File: src/rtl/uart_pkg.sv
// Shared types and defaults for the UART receive buffer.
package uart_pkg;

   localparam int UART_DATA_W = 8;

   typedef enum logic [0:0] {
      CAP_IDLE  = 1'b0,
      CAP_CLEAR = 1'b1
   } cap_state_e;

endpackage

File: src/rtl/uart_fifo.sv
// Synchronous first-word-fall-through FIFO; pointers wrap naturally (DEPTH is a power of two).
module uart_fifo #(
   parameter int DEPTH  = 8,
   parameter int DATA_W = 8
) (
   input  logic                     clk,
   input  logic                     rst,
   input  logic                     push_i,
   input  logic [DATA_W-1:0]        wdata_i,
   input  logic                     pop_i,
   output logic [DATA_W-1:0]        rdata_o,
   output logic [$clog2(DEPTH):0]   count_o,
   output logic                     full_o,
   output logic                     empty_o
);

   localparam int AW = $clog2(DEPTH);
   localparam int CW = AW + 1;
   localparam logic [CW-1:0] FULL_CNT = CW'(DEPTH);

   logic [DATA_W-1:0] mem_q [DEPTH];
   logic [AW-1:0]     wr_q, wr_d, rd_q, rd_d;
   logic [CW-1:0]     cnt_q, cnt_d;
   logic              pop_eff, push_eff;

   assign empty_o = (cnt_q == '0);
   assign full_o  = (cnt_q == FULL_CNT);
   assign count_o = cnt_q;
   assign rdata_o = empty_o ? '0 : mem_q[rd_q];

   // A push into a full FIFO is legal only when the head leaves on the same edge.
   assign pop_eff  = pop_i & ~empty_o;
   assign push_eff = push_i & (~full_o | pop_eff);

   always_comb begin
      wr_d  = push_eff ? AW'(wr_q + 1'b1) : wr_q;
      rd_d  = pop_eff  ? AW'(rd_q + 1'b1) : rd_q;
      cnt_d = cnt_q;
      case ({push_eff, pop_eff})
         2'b10:   cnt_d = cnt_q + 1'b1;
         2'b01:   cnt_d = cnt_q - 1'b1;
         default: cnt_d = cnt_q;
      endcase
   end

   always_ff @(posedge clk or posedge rst) begin
      if (rst) begin
         wr_q  <= '0;
         rd_q  <= '0;
         cnt_q <= '0;
      end else begin
         wr_q  <= wr_d;
         rd_q  <= rd_d;
         cnt_q <= cnt_d;
      end
   end

   always_ff @(posedge clk) begin
      if (push_eff) mem_q[wr_q] <= wdata_i;
   end

endmodule

File: src/rtl/uart_rx_buffer.sv
// Captures receiver words on RXNE, handshakes the clear, buffers them in a FIFO and
// counts drops and overruns.
module uart_rx_buffer
   import uart_pkg::*;
#(
   parameter int DEPTH  = 8,
   parameter int DATA_W = UART_DATA_W
) (
   input  logic                     clk,
   input  logic                     rst,
   input  logic [DATA_W-1:0]        in_word,
   input  logic                     in_RXNE,
   output logic                     out_RXNE_clear,
   input  logic                     in_Rx_ORE,
   output logic [DATA_W-1:0]        out_data,
   output logic                     out_valid,
   input  logic                     in_ready,
   output logic [$clog2(DEPTH):0]   out_count,
   output logic                     out_full,
   output logic                     out_empty,
   output logic [7:0]               out_drop_cnt,
   output logic [7:0]               out_ore_cnt
);

   cap_state_e state_q, state_d;
   logic       capture, pop, push_ok;
   logic [7:0] drop_q, drop_d, ore_cnt_q, ore_cnt_d;
   logic       ore_q;

   assign capture   = (state_q == CAP_IDLE) & in_RXNE;
   assign out_valid = ~out_empty;
   assign pop       = out_valid & in_ready;
   assign push_ok   = capture & (~out_full | pop);

   // Clear is a decoded register bit: high for the whole CLEAR state only.
   assign out_RXNE_clear = (state_q == CAP_CLEAR);
   assign out_drop_cnt   = drop_q;
   assign out_ore_cnt    = ore_cnt_q;

   always_comb begin
      state_d = state_q;
      case (state_q)
         CAP_IDLE:  if (in_RXNE)  state_d = CAP_CLEAR;
         CAP_CLEAR: if (!in_RXNE) state_d = CAP_IDLE;
         default:   state_d = CAP_IDLE;
      endcase
   end

   always_comb begin
      drop_d = drop_q;
      if (capture && !push_ok && drop_q != 8'hFF) drop_d = drop_q + 8'd1;
      ore_cnt_d = ore_cnt_q;
      if (in_Rx_ORE && !ore_q && ore_cnt_q != 8'hFF) ore_cnt_d = ore_cnt_q + 8'd1;
   end

   always_ff @(posedge clk or posedge rst) begin
      if (rst) begin
         state_q   <= CAP_IDLE;
         drop_q    <= '0;
         ore_cnt_q <= '0;
         ore_q     <= 1'b0;
      end else begin
         state_q   <= state_d;
         drop_q    <= drop_d;
         ore_cnt_q <= ore_cnt_d;
         ore_q     <= in_Rx_ORE;
      end
   end

   uart_fifo #(
      .DEPTH  (DEPTH),
      .DATA_W (DATA_W)
   ) u_fifo (
      .clk     (clk),
      .rst     (rst),
      .push_i  (push_ok),
      .wdata_i (in_word),
      .pop_i   (pop),
      .rdata_o (out_data),
      .count_o (out_count),
      .full_o  (out_full),
      .empty_o (out_empty)
   );

endmodule

File: config.mk
export PLATFORM = ihp-sg13g2
export DESIGN_NAME = uart_rx_buffer
export DESIGN_NICKNAME = d
export VERILOG_FILES = /design/src/rtl/uart_pkg.sv /design/src/rtl/uart_fifo.sv /design/src/rtl/uart_rx_buffer.sv
export SDC_FILE = /design/constraint.sdc
export NUM_CORES = 1
export LEC_CHECK = 0
export ABC_AREA = 1
export BUFFER_PORTS_ARGS = -buffer_cell sg13g2_buf_2
export CORE_ASPECT_RATIO = 1.5
export CORE_MARGIN = 25
export CORE_UTILIZATION = 59
export DETAILED_ROUTE_END_ITERATION = 16
export GPL_TIMING_DRIVEN = 0
export HOLD_SLACK_MARGIN = 0.03
export PLACE_DENSITY = 0.87
export SLEW_MARGIN = 20
export SYNTH_ARGS = -nofsm -noshare
export SYNTH_HDL_FRONTEND = slang
export SYNTH_HIERARCHICAL = 1
export SYNTH_SLANG_ARGS = --single-unit
File: constraint.sdc
create_clock -name clk -period 1.9 [get_ports clk]
set_clock_uncertainty 0.1 [all_clocks]
set_input_delay 0.38 -clock clk [delete_from_list [all_inputs] [get_ports clk]]
set_output_delay 0.38 -clock clk [all_outputs]
set_load 0.01 [all_outputs]
==> results of run 1 <==
## sequential cells by signal, indices dropped and copies added, names as in the netlist
| signal | flops |
|---|---|
| out_RXNE_clear | 1 |
| out_ore_cnt | 8 |
| u_fifo/count_o | 4 |
| u_fifo/rd_q | 3 |
| ore_q | 1 |
| u_fifo/wr_q | 3 |
| out_drop_cnt | 8 |
| u_fifo/mem_q | 64 |
## area by class of cell
cell class | count | area (sq um) | area share [%]
timing repair buffer | 84 | 800.2 | 7.826
inverter | 37 | 223.2 | 2.183
sequential | 92 | 4512 | 44.14
tie | 64 | 464.5 | 4.543
buffer | 21 | 308.4 | 3.017
multi-input combinational | 350 | 3144 | 30.75
clock inverter | 4 | 21.77 | 0.2130
clock buffer | 17 | 749.3 | 7.329
## worst reg2reg max path: stages, from the launching register on
cell and delay [ns]:
dfrbpq_1 0.22, inv_2 0.06, nand3_1 0.06, inv_1 0.09
nor2b_2 0.08, nor2b_1 0.07, nor3_2 0.16, nand2_2 0.12
nor2_2 0.09, nand3_1 0.08, buf_2 0.13, buf_8 0.10
buf_1 0.16, o21ai_1 0.15
## placed cells by master (no fill, tap or decap), types with 12 or more instances in the layout
master,instances
buf_16,17
inv_1,35
nand2b_1,34
buf_1,33
dfrbpq_1,89
nand2_1,107
buf_2,53
nand3_1,60
a22oi_1,12
o21ai_1,67
tiehi,64
## per-layer routing
metal   vias to the layer above  GRT usage [%]  wire length (um)
Metal1                     2001              -                 -
Metal2                     1905          21.48              8596
Metal3                      183          11.56              6883
Metal4                        0          1.426              1625
Metal5                        -              0                 0
## stage by stage
| stage | setup TNS, ns | std cells | cell area (sq um) |
|---|---|---|---|
| after detailed placement | -4.404 | 629 | 9126 |
| final | 0 | 669 | 10220 |
| after CTS | -0.01664 | 652 | 10030 |
| after global routing | -0.04143 | 669 | 10220 |
| after global placement | 0 | 608 | 8974 |
| after floorplan | 0 | 564 | 8575 |
## cells by family after synthesis
family | Yosys count | synth area share (%)
AO/OA/AOI/OAI | 86 | 9.874
XOR/XNOR | 12 | 2.146
buffers and inverters | 58 | 5.834
flip-flops | 92 | 55.52
other | 1 | 0.08941
AND/OR/NAND/NOR | 252 | 26.53
## how the worst min path moves through the flow
stage                                               to  slack (ns)  depth (start not counted)
after floorplan           u_fifo/mem_q[1][5]$_DFFE_PP_        0.16                          2
final                                  ore_q$_DFF_PP0_        0.07                          1
after global routing          out_RXNE_clear$_DFF_PP0_        0.05                          1
after detailed placement  u_fifo/mem_q[5][0]$_DFFE_PP_        0.18                          2
after global placement    u_fifo/mem_q[5][3]$_DFFE_PP_        0.18                          2
after CTS                              ore_q$_DFF_PP0_        0.04                          1
## power groups by stage
stage / logic (mW) / registers [mW] / clock network [mW]
after global placement: 1.86 / 4.01 / 0
after CTS: 2.15 / 4.03 / 1.86
after floorplan: 1.29 / 3.97 / 0
after global routing: 2.51 / 4.10 / 1.94
after detailed placement: 1.99 / 4.04 / 0
final: 2.28 / 4.05 / 1.84
## repair_timing
action	4_1_cts	5_1_grt
gates resized for setup	21	18
pin swaps	5	11
setup buffers	2	17
hold endpoints to repair	0	0
setup endpoints to repair	56	56
==> results.sh, run 1 <==
export IMPL_cp_cell_sequence="buf_8, buf_16, nor2_2, buf_2, buf_8, a22oi_1, nand3_1, and3_1, buf_2"
export IMPL_root_buffer="buf_8"
export IMPL_nFillCells=507
export IMPL_cts_buffers=17
export IMPL_dr_pass1_iters=4
export IMPL_clkSinkCount=92
export IMPL_swShare_pct=26.38
export IMPL_post_place_ws_ns=-0.1543
export IMPL_drive_gt1_share_pct=17.64
export IMPL_crit_buf_inv=5
export IMPL_startpoint="u_fifo/rd_q[0]$_DFFE_PP0P_"
export IMPL_pwr_share_clk_pct=22.6
export IMPL_cp_max_fo=8
export IMPL_gp_congestion=0.5809
export IMPL_synth_seq_area_share_pct=55.52
export IMPL_worst_r2r_cell_count=13
export IMPL_die_area_sq_mm=0.02823
export IMPL_syn_area_sq_mm=0.008118
export IMPL_viasPerCell=6.112
export IMPL_rows=37
export IMPL_ant_nets=0
export IMPL_synthTopCellsByArea="dfrbpq_1 56%, nand2_1 9.7%, o21ai_1 7.5%"
export IMPL_ioPinCount=45
export IMPL_relSlewSlack_pct=83.75
export IMPL_worstSetupStartpointType="flop"
export IMPL_cp_arrival_ns=1.37
export IMPL_post_drt_wl_per_cell_um=25.57
export IMPL_crit_family="buffers and inverters"
export IMPL_synth_top_area_share_pct=55.52
export IMPL_powerDensity_mw_per_mm2=798.6
export IMPL_cts_hold_buf=0
export IMPL_synth_seq_cells=92
export IMPL_pwr_share_seq_pct=49.6
export IMPL_grt_max_degree=17
export IMPL_worst_slack_ns=0.04714
export IMPL_fin_util_pct=76.92
export IMPL_drt_iter0_drc=349
export IMPL_worstHoldPathType="input pin to flop"
export IMPL_status="finished with violations"
export IMPL_drv_slew=0
export IMPL_synth_cells=501
export IMPL_yosys_top_cells_count="108 x nand2_1, 92 x dfrbpq_1, 67 x o21ai_1, 60 x nand3_1, 34 x nand2b_1"
export IMPL_irDropWorstVdd_mv=7.250
export IMPL_track_usage_pct=8.240
export IMPL_max_cap_violations=0
export IMPL_critPathCaptureType="output port"
export IMPL_synth_most_common_cell="nand2_1"
export IMPL_worstSetupEndpoint="out_data[6]"
export IMPL_grt_pass1_wl_mm=25.65
export IMPL_synth_distinct_cells=27
export IMPL_cp_slowest_stage_delay_ns=0.19
export IMPL_die_w_um=145.8
export IMPL_yosys_warnings=4
export IMPL_hold_violations=0
export IMPL_timing_rr_start="u_fifo/count_o[2]$_DFFE_PP0P_"
export IMPL_antenna_found_initial=0
export IMPL_r2r_end="u_fifo/mem_q[6][1]$_DFFE_PP_"
export IMPL_path_class="flop to output port"
export IMPL_dp_hpwl_mm=12.37
export IMPL_drcViolationCount=0
export IMPL_die_y_um=193.7
export IMPL_yosys_area_top_type="dfrbpq_1"
export IMPL_r2r_slack_ns=0.11
export IMPL_n_antenna_cell=0
export IMPL_worstHoldStart="in_Rx_ORE"
export IMPL_period_share_pct=97.52
export IMPL_fmax_ghz=0.5397
export IMPL_p_int_mw=6.010
export IMPL_clk_latency_ns=0.30
export IMPL_avgSynthCellArea_sq_um=16.20
export IMPL_whs_ns=0.07497
export IMPL_critical_path_slowest_cell="dfrbpq_2"
export IMPL_total_power_mw=8.165
export IMPL_nets=680
export IMPL_grt_overflow=0
export IMPL_rsz0062_at_grt="yes"
export IMPL_p_leak_nw=278.4
export IMPL_setup_viol=0
export IMPL_via_count=4089
export IMPL_syn2layout_area_growth_pct=25.95
export IMPL_cts_clk_slew_worst_paths_ns=0.03
export IMPL_combPwrFrac_pct=27.9
export IMPL_io_buffer_count=44
export IMPL_cp_num_cells=9
export IMPL_drv_fanout=1
export IMPL_switchingPower_mw=2.154
export IMPL_tightest_slew_ns=0.4074
export IMPL_cp_required_ns=1.42
export IMPL_core_area_sq_mm=0.01329
export IMPL_routed_wirelength_mm=17.11
export IMPL_tritoncts="built"
export IMPL_htree_num_levels=4
export IMPL_nWellTaps=0
export IMPL_fin_crit_ns=1.853
export IMPL_start_util_pct=61.07
export IMPL_synthFlopType="dfrbpq_1"
export IMPL_violations="max-fanout violations"
export IMPL_clk_path_buf_depth=2
export IMPL_grt_pass1_vias=3964
Power figures use the tool's default switching activity.
==> run 2: changes to the inputs <==
==> constraint.sdc (replaced) <==
create_clock -name clk -period 1.9 [get_ports clk]
set_clock_uncertainty 0.1 [all_clocks]
set_input_delay 0.475 -clock clk [delete_from_list [all_inputs] [get_ports clk]]
set_output_delay 0.475 -clock clk [all_outputs]
set_load 0.01 [all_outputs]
==> run 2 against run 1 <==
The run ends with max-fanout violations, negative setup slack unresolved. Sequential cell count did not move. Fmax decreased by 4.0%. Count of clock-buffer cells in the layout unchanged. Via count up 4.4%. Sequential share of layout area is 1.1 points lower. Clock power hardly changed. Global-route usage grew 0.43 points. Final area rose by 2.6%. Combinational power grew 11%. Routed wire length grew 6.8%. Sequential power hardly changed. Largest cell class unchanged.
==> results.sh, run 2 (same netlist as run 1, synthesis figures left out) <==
export IMPL_cp_arrival_ns=1.35
export IMPL_top_register="u_fifo/mem_q"
export IMPL_powerDensity_mw_per_mm2=806.2
export IMPL_most_common_layout_cells="107 x nand2_1, 88 x dfrbpq_1, 67 x o21ai_1, 64 x tiehi, 60 x nand3_1"
export IMPL_hold_violations=0
export IMPL_clk_path_buf_depth=2
export IMPL_max_cap_violations=0
export IMPL_grt_overflow=0
export IMPL_syn2layout_area_growth_pct=29.17
export IMPL_startpoint="u_fifo/rd_q[0]$_DFFE_PP0P_"
export IMPL_worstSetupStartpointType="flop"
export IMPL_nFillCells=469
export IMPL_path_class="flop to output port"
export IMPL_dpl_instance_area_sq_mm=0.009126
export IMPL_via_count=4270
export IMPL_nWellTaps=0
export IMPL_critical_path_slowest_cell="dfrbpq_2"
export IMPL_tritoncts="built"
export IMPL_ioPinCount=45
export IMPL_dp_hpwl_mm=12.37
export IMPL_setup_viol=1
export IMPL_start_util_pct=61.07
export IMPL_track_usage_pct=8.667
export IMPL_fmax_ghz=0.5182
export IMPL_relSlewSlack_pct=83.99
export IMPL_cp_max_fo=5
export IMPL_ant_nets=0
export IMPL_rows=37
export IMPL_timing_rr_start="u_fifo/count_o[2]$_DFFE_PP0P_"
export IMPL_viasPerCell=6.234
export IMPL_r2r_end="u_fifo/mem_q[7][1]$_DFFE_PP_"
export IMPL_crit_family="buffers and inverters"
export IMPL_rsz0062_at_grt="yes"
export IMPL_antenna_found_initial=0
export IMPL_r2r_slack_ns=0.09
export IMPL_routed_wirelength_mm=18.27
export IMPL_worstHoldPathType="input pin to flop"
export IMPL_drv_fanout=1
export IMPL_die_area_sq_mm=0.02823
export IMPL_nets=696
export IMPL_dr_pass1_iters=5
export IMPL_layout_commonest_cell="nand2_1"
export IMPL_n_antenna_cell=0
export IMPL_metal2_length_mm=9.180
export IMPL_whs_ns=0.1762
export IMPL_cts_hold_buf=0
export IMPL_core_area_sq_mm=0.01329
export IMPL_irDropWorstVdd_mv=20.00
export IMPL_clk_latency_ns=0.30
export IMPL_drv_slew=0
export IMPL_drive_gt1_share_pct=17.66
export IMPL_critPathCaptureType="output port"
export IMPL_hold_end="ore_q$_DFF_PP0_"
export IMPL_cp_slowest_stage_delay_ns=0.20
export IMPL_clkSinkCount=92
export IMPL_worst_r2r_cell_count=12
export IMPL_p_leak_nw=272.3
export IMPL_cts_clk_slew_worst_paths_ns=0.03
export IMPL_period_share_pct=101.6
export IMPL_violations="max-fanout violations, negative setup slack"
export IMPL_status="finished with violations"
export IMPL_grt_pass1_vias=4035
export IMPL_metal4_length_mm=2.013
export IMPL_worst_slack_ns=-0.02974
export IMPL_drcViolationCount=0
export IMPL_holdPathStages=1
export IMPL_htree_num_levels=4
export IMPL_largest_reg_flops=64
export IMPL_cp_required_ns=1.32
export IMPL_fin_util_pct=78.88
export IMPL_tightest_slew_ns=0.4013
export IMPL_cts_buffers=17
export IMPL_drt_iter0_drc=401
export IMPL_stdcell_area_sq_mm=0.01049
export IMPL_post_drt_wl_per_cell_um=26.67
export IMPL_grt_pass1_wl_mm=27.04
export IMPL_cp_cell_sequence="buf_8, buf_16, inv_16, buf_16, buf_1, nand2b_1, nand3_1, nand3_1, and3_1, buf_2"
export IMPL_crit_buf_inv=6
export IMPL_die_w_um=145.8
export IMPL_io_buffer_count=44
export IMPL_die_y_um=193.7
export IMPL_gp_congestion=0.5809
export IMPL_metal3_length_mm=7.057
export IMPL_fin_crit_ns=1.930
export IMPL_worstHoldStart="in_Rx_ORE"
export IMPL_root_buffer="buf_8"
export IMPL_grt_max_degree=17
[run 2: changes by cell type in the layout (fill, tap and decap cells not counted), sizes merged]
| cell | change |
|---|---|
| buf | +16 |
[run 2: report_power, final]
group / total, mW / switching (mW) / internal (mW)
Sequential: 4.07 / 0.345 / 3.72
Clock: 1.85 / 0.585 / 1.27
Combinational: 2.54 / 1.34 / 1.20
[run 2: final cells by class]
type | instances | area [sq um] | share of cell area, %
clock buffer | 17 | 749.3 | 7.147
tie | 64 | 464.5 | 4.430
buffer | 21 | 348.4 | 3.322
multi-input combinational | 350 | 3144 | 29.99
sequential | 92 | 4514 | 43.05
inverter | 37 | 246.8 | 2.353
timing repair buffer | 100 | 996.1 | 9.500
clock inverter | 4 | 21.77 | 0.2076
[run 2: repair_timing]
item,4_1_cts,5_1_grt
setup buffers,10,26
gates resized for setup,35,14
setup endpoints to repair,56,56
pin swaps,10,14
[run 2: stage by stage]
step / setup WS (ns) / power, mW / setup TNS, ns / instances
finish: -0.02974 / 8.453 / -0.02974 / 685
global route: -0.07129 / 8.822 / -0.3265 / 685
CTS: -0.08110 / 8.247 / -0.3044 / 660
detailed placement: -0.2493 / 6.032 / -9.580 / 629
global placement: -0.05121 / 5.873 / -0.7114 / 608
floorplan: 0.2139 / 5.264 / 0 / 564
[run 2: worst max-delay path by stage]
stage                                    to  slack (ns)  cells past startpoint
6_report                        out_data[7]       -0.03                     10
5_1_grt                         out_data[7]       -0.07                     10
4_1_cts                         out_data[6]       -0.08                      9
3_5_place_dp   u_fifo/mem_q[1][2]$_DFFE_PP_       -0.25                     11
3_3_place_gp   u_fifo/mem_q[3][7]$_DFFE_PP_       -0.05                      9
2_1_floorplan  u_fifo/mem_q[3][0]$_DFFE_PP_        0.21                      8
[run 2: per-layer routing]
metal,vias up,global-route usage (%),part of all wire (%)
Metal1,2038,-,-
Metal2,1960,23.07,50
Metal3,266,11.87,39
Metal4,6,1.410,11
Metal5,-,0,0.093
[run 2: worst reg2reg max path: cells and delay by family (launching register included)]
kind / cells / stage delay (ns)
simple gates: 7 / 0.78
buf+inv: 4 / 0.42
flops: 1 / 0.21
compound gates: 1 / 0.16
==> run 3: changes to the inputs <==
- ABC_AREA: 1 -> unset
==> run 3 against run 2 <==
The run still ends with max-fanout violations, negative setup slack unresolved. Highest routed layer unchanged. Final area increased by 2.9%. Clock power about the same. Largest cell class unchanged. Sequential power about the same. Critical path type is now flop to flop. Fmax increased by 1.4%. Critical endpoint is now u_fifo/mem_q[5][7]$_DFFE_PP_. Via count decreased by 14%. Area after synthesis decreased by 0.36%. Worst hold slack about the same. Non-clock buffer count decreased by 13. Sequential cell count unchanged. First-iteration DRC count decreased by 37%. Register-to-register slack got worse by 0.09 ns. Count of clock-buffer cells in the layout unchanged.
==> results.sh, run 3 <==
export IMPL_dpl_instance_area_sq_mm=0.009123
export IMPL_startpoint="u_fifo/count_o[1]$_DFFE_PP0P_"
export IMPL_cp_arrival_ns=1.97
export IMPL_fmax_ghz=0.5256
export IMPL_viasPerCell=6.603
export IMPL_violations="max-fanout violations, negative setup slack"
export IMPL_irDropWorstVdd_mv=8.963
export IMPL_synthXorXnorAreaFrac_pct=0.8973
export IMPL_drt_iter0_drc=254
export IMPL_grt_max_degree=17
export IMPL_total_power_mw=8.970
export IMPL_die_area_sq_mm=0.02816
export IMPL_antenna_found_initial=0
export IMPL_fin_crit_ns=1.903
export IMPL_hold_end="ore_q$_DFF_PP0_"
export IMPL_layout_commonest_cell="dfrbpq_1"
export IMPL_synth_comb_area_leader="multiplexers"
export IMPL_synth_cells=376
export IMPL_worstHoldPathType="input pin to flop"
export IMPL_routed_wirelength_mm=18.86
export IMPL_r2r_end="u_fifo/mem_q[5][7]$_DFFE_PP_"
export IMPL_max_cap_violations=0
export IMPL_post_drt_wl_per_cell_um=34.05
export IMPL_tightest_slew_ns=0.2630
export IMPL_via_count=3658
export IMPL_tritoncts="built"
export IMPL_synth_compound_area_share_pct=6.167
export IMPL_period_share_pct=100.1
export IMPL_cp_max_fo=8
export IMPL_relSlewSlack_pct=89.51
export IMPL_stdcell_area_sq_mm=0.01078
export IMPL_yosys_warnings=4
export IMPL_holdPathStages=1
export IMPL_drv_fanout=1
export IMPL_hold_violations=0
export IMPL_syn2layout_area_growth_pct=33.33
export IMPL_synth_top_area_share_pct=55.72
export IMPL_largest_reg_flops=64
export IMPL_worstHoldStart="in_Rx_ORE"
export IMPL_drv_slew=0
export IMPL_grt_pass1_vias=3388
export IMPL_top_register="u_fifo/mem_q"
export IMPL_nets=565
export IMPL_synthFlopType="dfrbpq_1"
export IMPL_powerDensity_mw_per_mm2=831.7
export IMPL_synth_most_common_cell="dfrbpq_1"
export IMPL_htree_num_levels=4
export IMPL_seqCellArea_sq_mm=0.004511
export IMPL_syn_area_sq_mm=0.008089
export IMPL_worst_r2r_cell_count=16
export IMPL_start_util_pct=60.85
export IMPL_die_w_um=145.6
export IMPL_setup_viol=2
export IMPL_synth_seq_cells=92
export IMPL_synth_distinct_cells=35
export IMPL_ioPinCount=45
export IMPL_path_class="flop to flop"
export IMPL_cts_clk_slew_worst_paths_ns=0.03
export IMPL_cts_hold_buf=0
export IMPL_track_usage_pct=8.172
export IMPL_timing_rr_start="u_fifo/count_o[1]$_DFFE_PP0P_"
export IMPL_n_antenna_cell=0
export IMPL_clkSinkCount=92
export IMPL_ant_nets=0
export IMPL_drive_gt1_share_pct=23.29
export IMPL_core_area_sq_mm=0.01329
export IMPL_synth_seq_area_share_pct=55.72
export IMPL_multiInputGateArea_sq_mm=0.003406
export IMPL_cts_buffers=17
export IMPL_die_y_um=193.4
export IMPL_worst_slack_ns=-0.002599
export IMPL_most_common_layout_cells="90 x dfrbpq_1, 73 x mux2_1, 64 x tiehi, 54 x buf_2, 40 x o21ai_1"
export IMPL_grt_overflow=0
export IMPL_clk_latency_ns=0.29
export IMPL_synthTopCellsByArea="dfrbpq_1 56%, mux2_1 16%, o21ai_1 4.5%"
export IMPL_yosys_area_top_type="dfrbpq_1"
export IMPL_yosys_top_cells_count="92 x dfrbpq_1, 73 x mux2_1, 40 x o21ai_1, 39 x nand2b_1, 19 x nor2_1"
export IMPL_rsz0062_at_grt="yes"
export IMPL_rows=37
export IMPL_grt_pass1_wl_mm=25.04
export IMPL_cp_required_ns=1.97
export IMPL_synthSimpleGateAreaFrac_pct=14.72
export IMPL_dp_hpwl_mm=11.21
export IMPL_io_buffer_count=44
export IMPL_dr_pass1_iters=4
export IMPL_root_buffer="buf_8"
export IMPL_critPathCaptureType="flop"
export IMPL_worstSetupStartpointType="flop"
export IMPL_p_leak_nw=266.4
export IMPL_clk_path_buf_depth=2
export IMPL_r2r_slack_ns=-0.003
export IMPL_drcViolationCount=0
export IMPL_nWellTaps=0
export IMPL_synth_mux_area_share_pct=20.14
export IMPL_nFillCells=436
export IMPL_gp_congestion=0.5023
export IMPL_avgSynthCellArea_sq_um=21.51
export IMPL_status="finished with violations"
-- run 3: cell count changes after synthesis, moves of 7 or more --
cell	before	now
nand2_1	108	11
mux2_1	0	73
nand3_1	60	9
o21ai_1	67	40
inv_1	33	10
nor2_1	6	19
a22oi_1	12	3
mux4_1	0	8
nor2_2	8	0
nand2_2	8	1
-- run 3: where the power goes --
group | switching, mW | internal [mW]
Combinational | 1.33 | 1.71
Sequential | 0.358 | 3.72
Clock | 0.594 | 1.27
Total | 2.28 | 6.69
-- run 3: per-layer routing --
layer   wire [um]  GRT usage [%]  part of all wire [%]
Metal5         33              0                  0.17
Metal4       1828         0.3483                   9.7
Metal3       6812          10.60                    36
Metal2      10190          23.52                    54
-- run 3: cell type report --
cell class	count	area share (%)
Multi-Input combinational cell	258	31.58
Buffer	13	2.591
Clock inverter	4	0.2019
Clock buffer	17	6.948
Inverter	11	0.6057
Tie cell	64	4.307
Timing Repair Buffer	95	11.94
Sequential cell	92	41.82
-- run 3: logic make-up (layout without fill, tap and decap cells) --
logic type	after synthesis	after routing
mux	81	81
simple gates	119	119
flops	92	92
buf+inv	25	140
compound gates	53	53
xor+xnor	5	5
other cells	1	64
-- run 3: how the worst max path moves through the flow --
stage	endpoint	cells past startpoint
after floorplan	u_fifo/mem_q[4][0]$_DFFE_PP_	11
after global placement	u_fifo/mem_q[4][7]$_DFFE_PP_	10
after detailed placement	u_fifo/mem_q[4][0]$_DFFE_PP_	15
after CTS	out_data[2]	8
after global routing	u_fifo/mem_q[4][1]$_DFFE_PP_	15
final	u_fifo/mem_q[5][7]$_DFFE_PP_	16
-- run 3: through the flow --
step	setup WS, ns	setup TNS, ns	cells	utilization, %	hold slack (ns)
final	-0.002599	-0.003417	554	81.14	0.1761
after global routing	-0.1059	-1.588	554	81.14	0.1548
after CTS	0.008891	0	539	77.48	0.1577
after detailed placement	-1.008	-55.86	504	68.63	0.1745
after global placement	-0.3773	-12.18	483	67.49	0.1947
after floorplan	0.03999	0	439	-	0.1946
-- run 3: timing repair --
item	4_1_cts	5_1_grt
pin swaps	9	10
setup endpoints to repair	89	80
hold endpoints to repair	0	0
setup buffers	15	15
gates resized for setup	46	28
-- run 3: worst max-delay path: stages (launching register included) --
cell      delay, ns
dfrbpq_2       0.20
buf_8          0.08
buf_16         0.07
or4_1          0.11
inv_4          0.05
buf_16         0.08
nor2b_2        0.08
buf_8          0.10
nor2_2         0.03
nor2_2         0.04
buf_2          0.08
buf_8          0.08
nand2_2        0.08
buf_1          0.10
nor3_2         0.14
buf_2          0.16
mux2_1         0.17
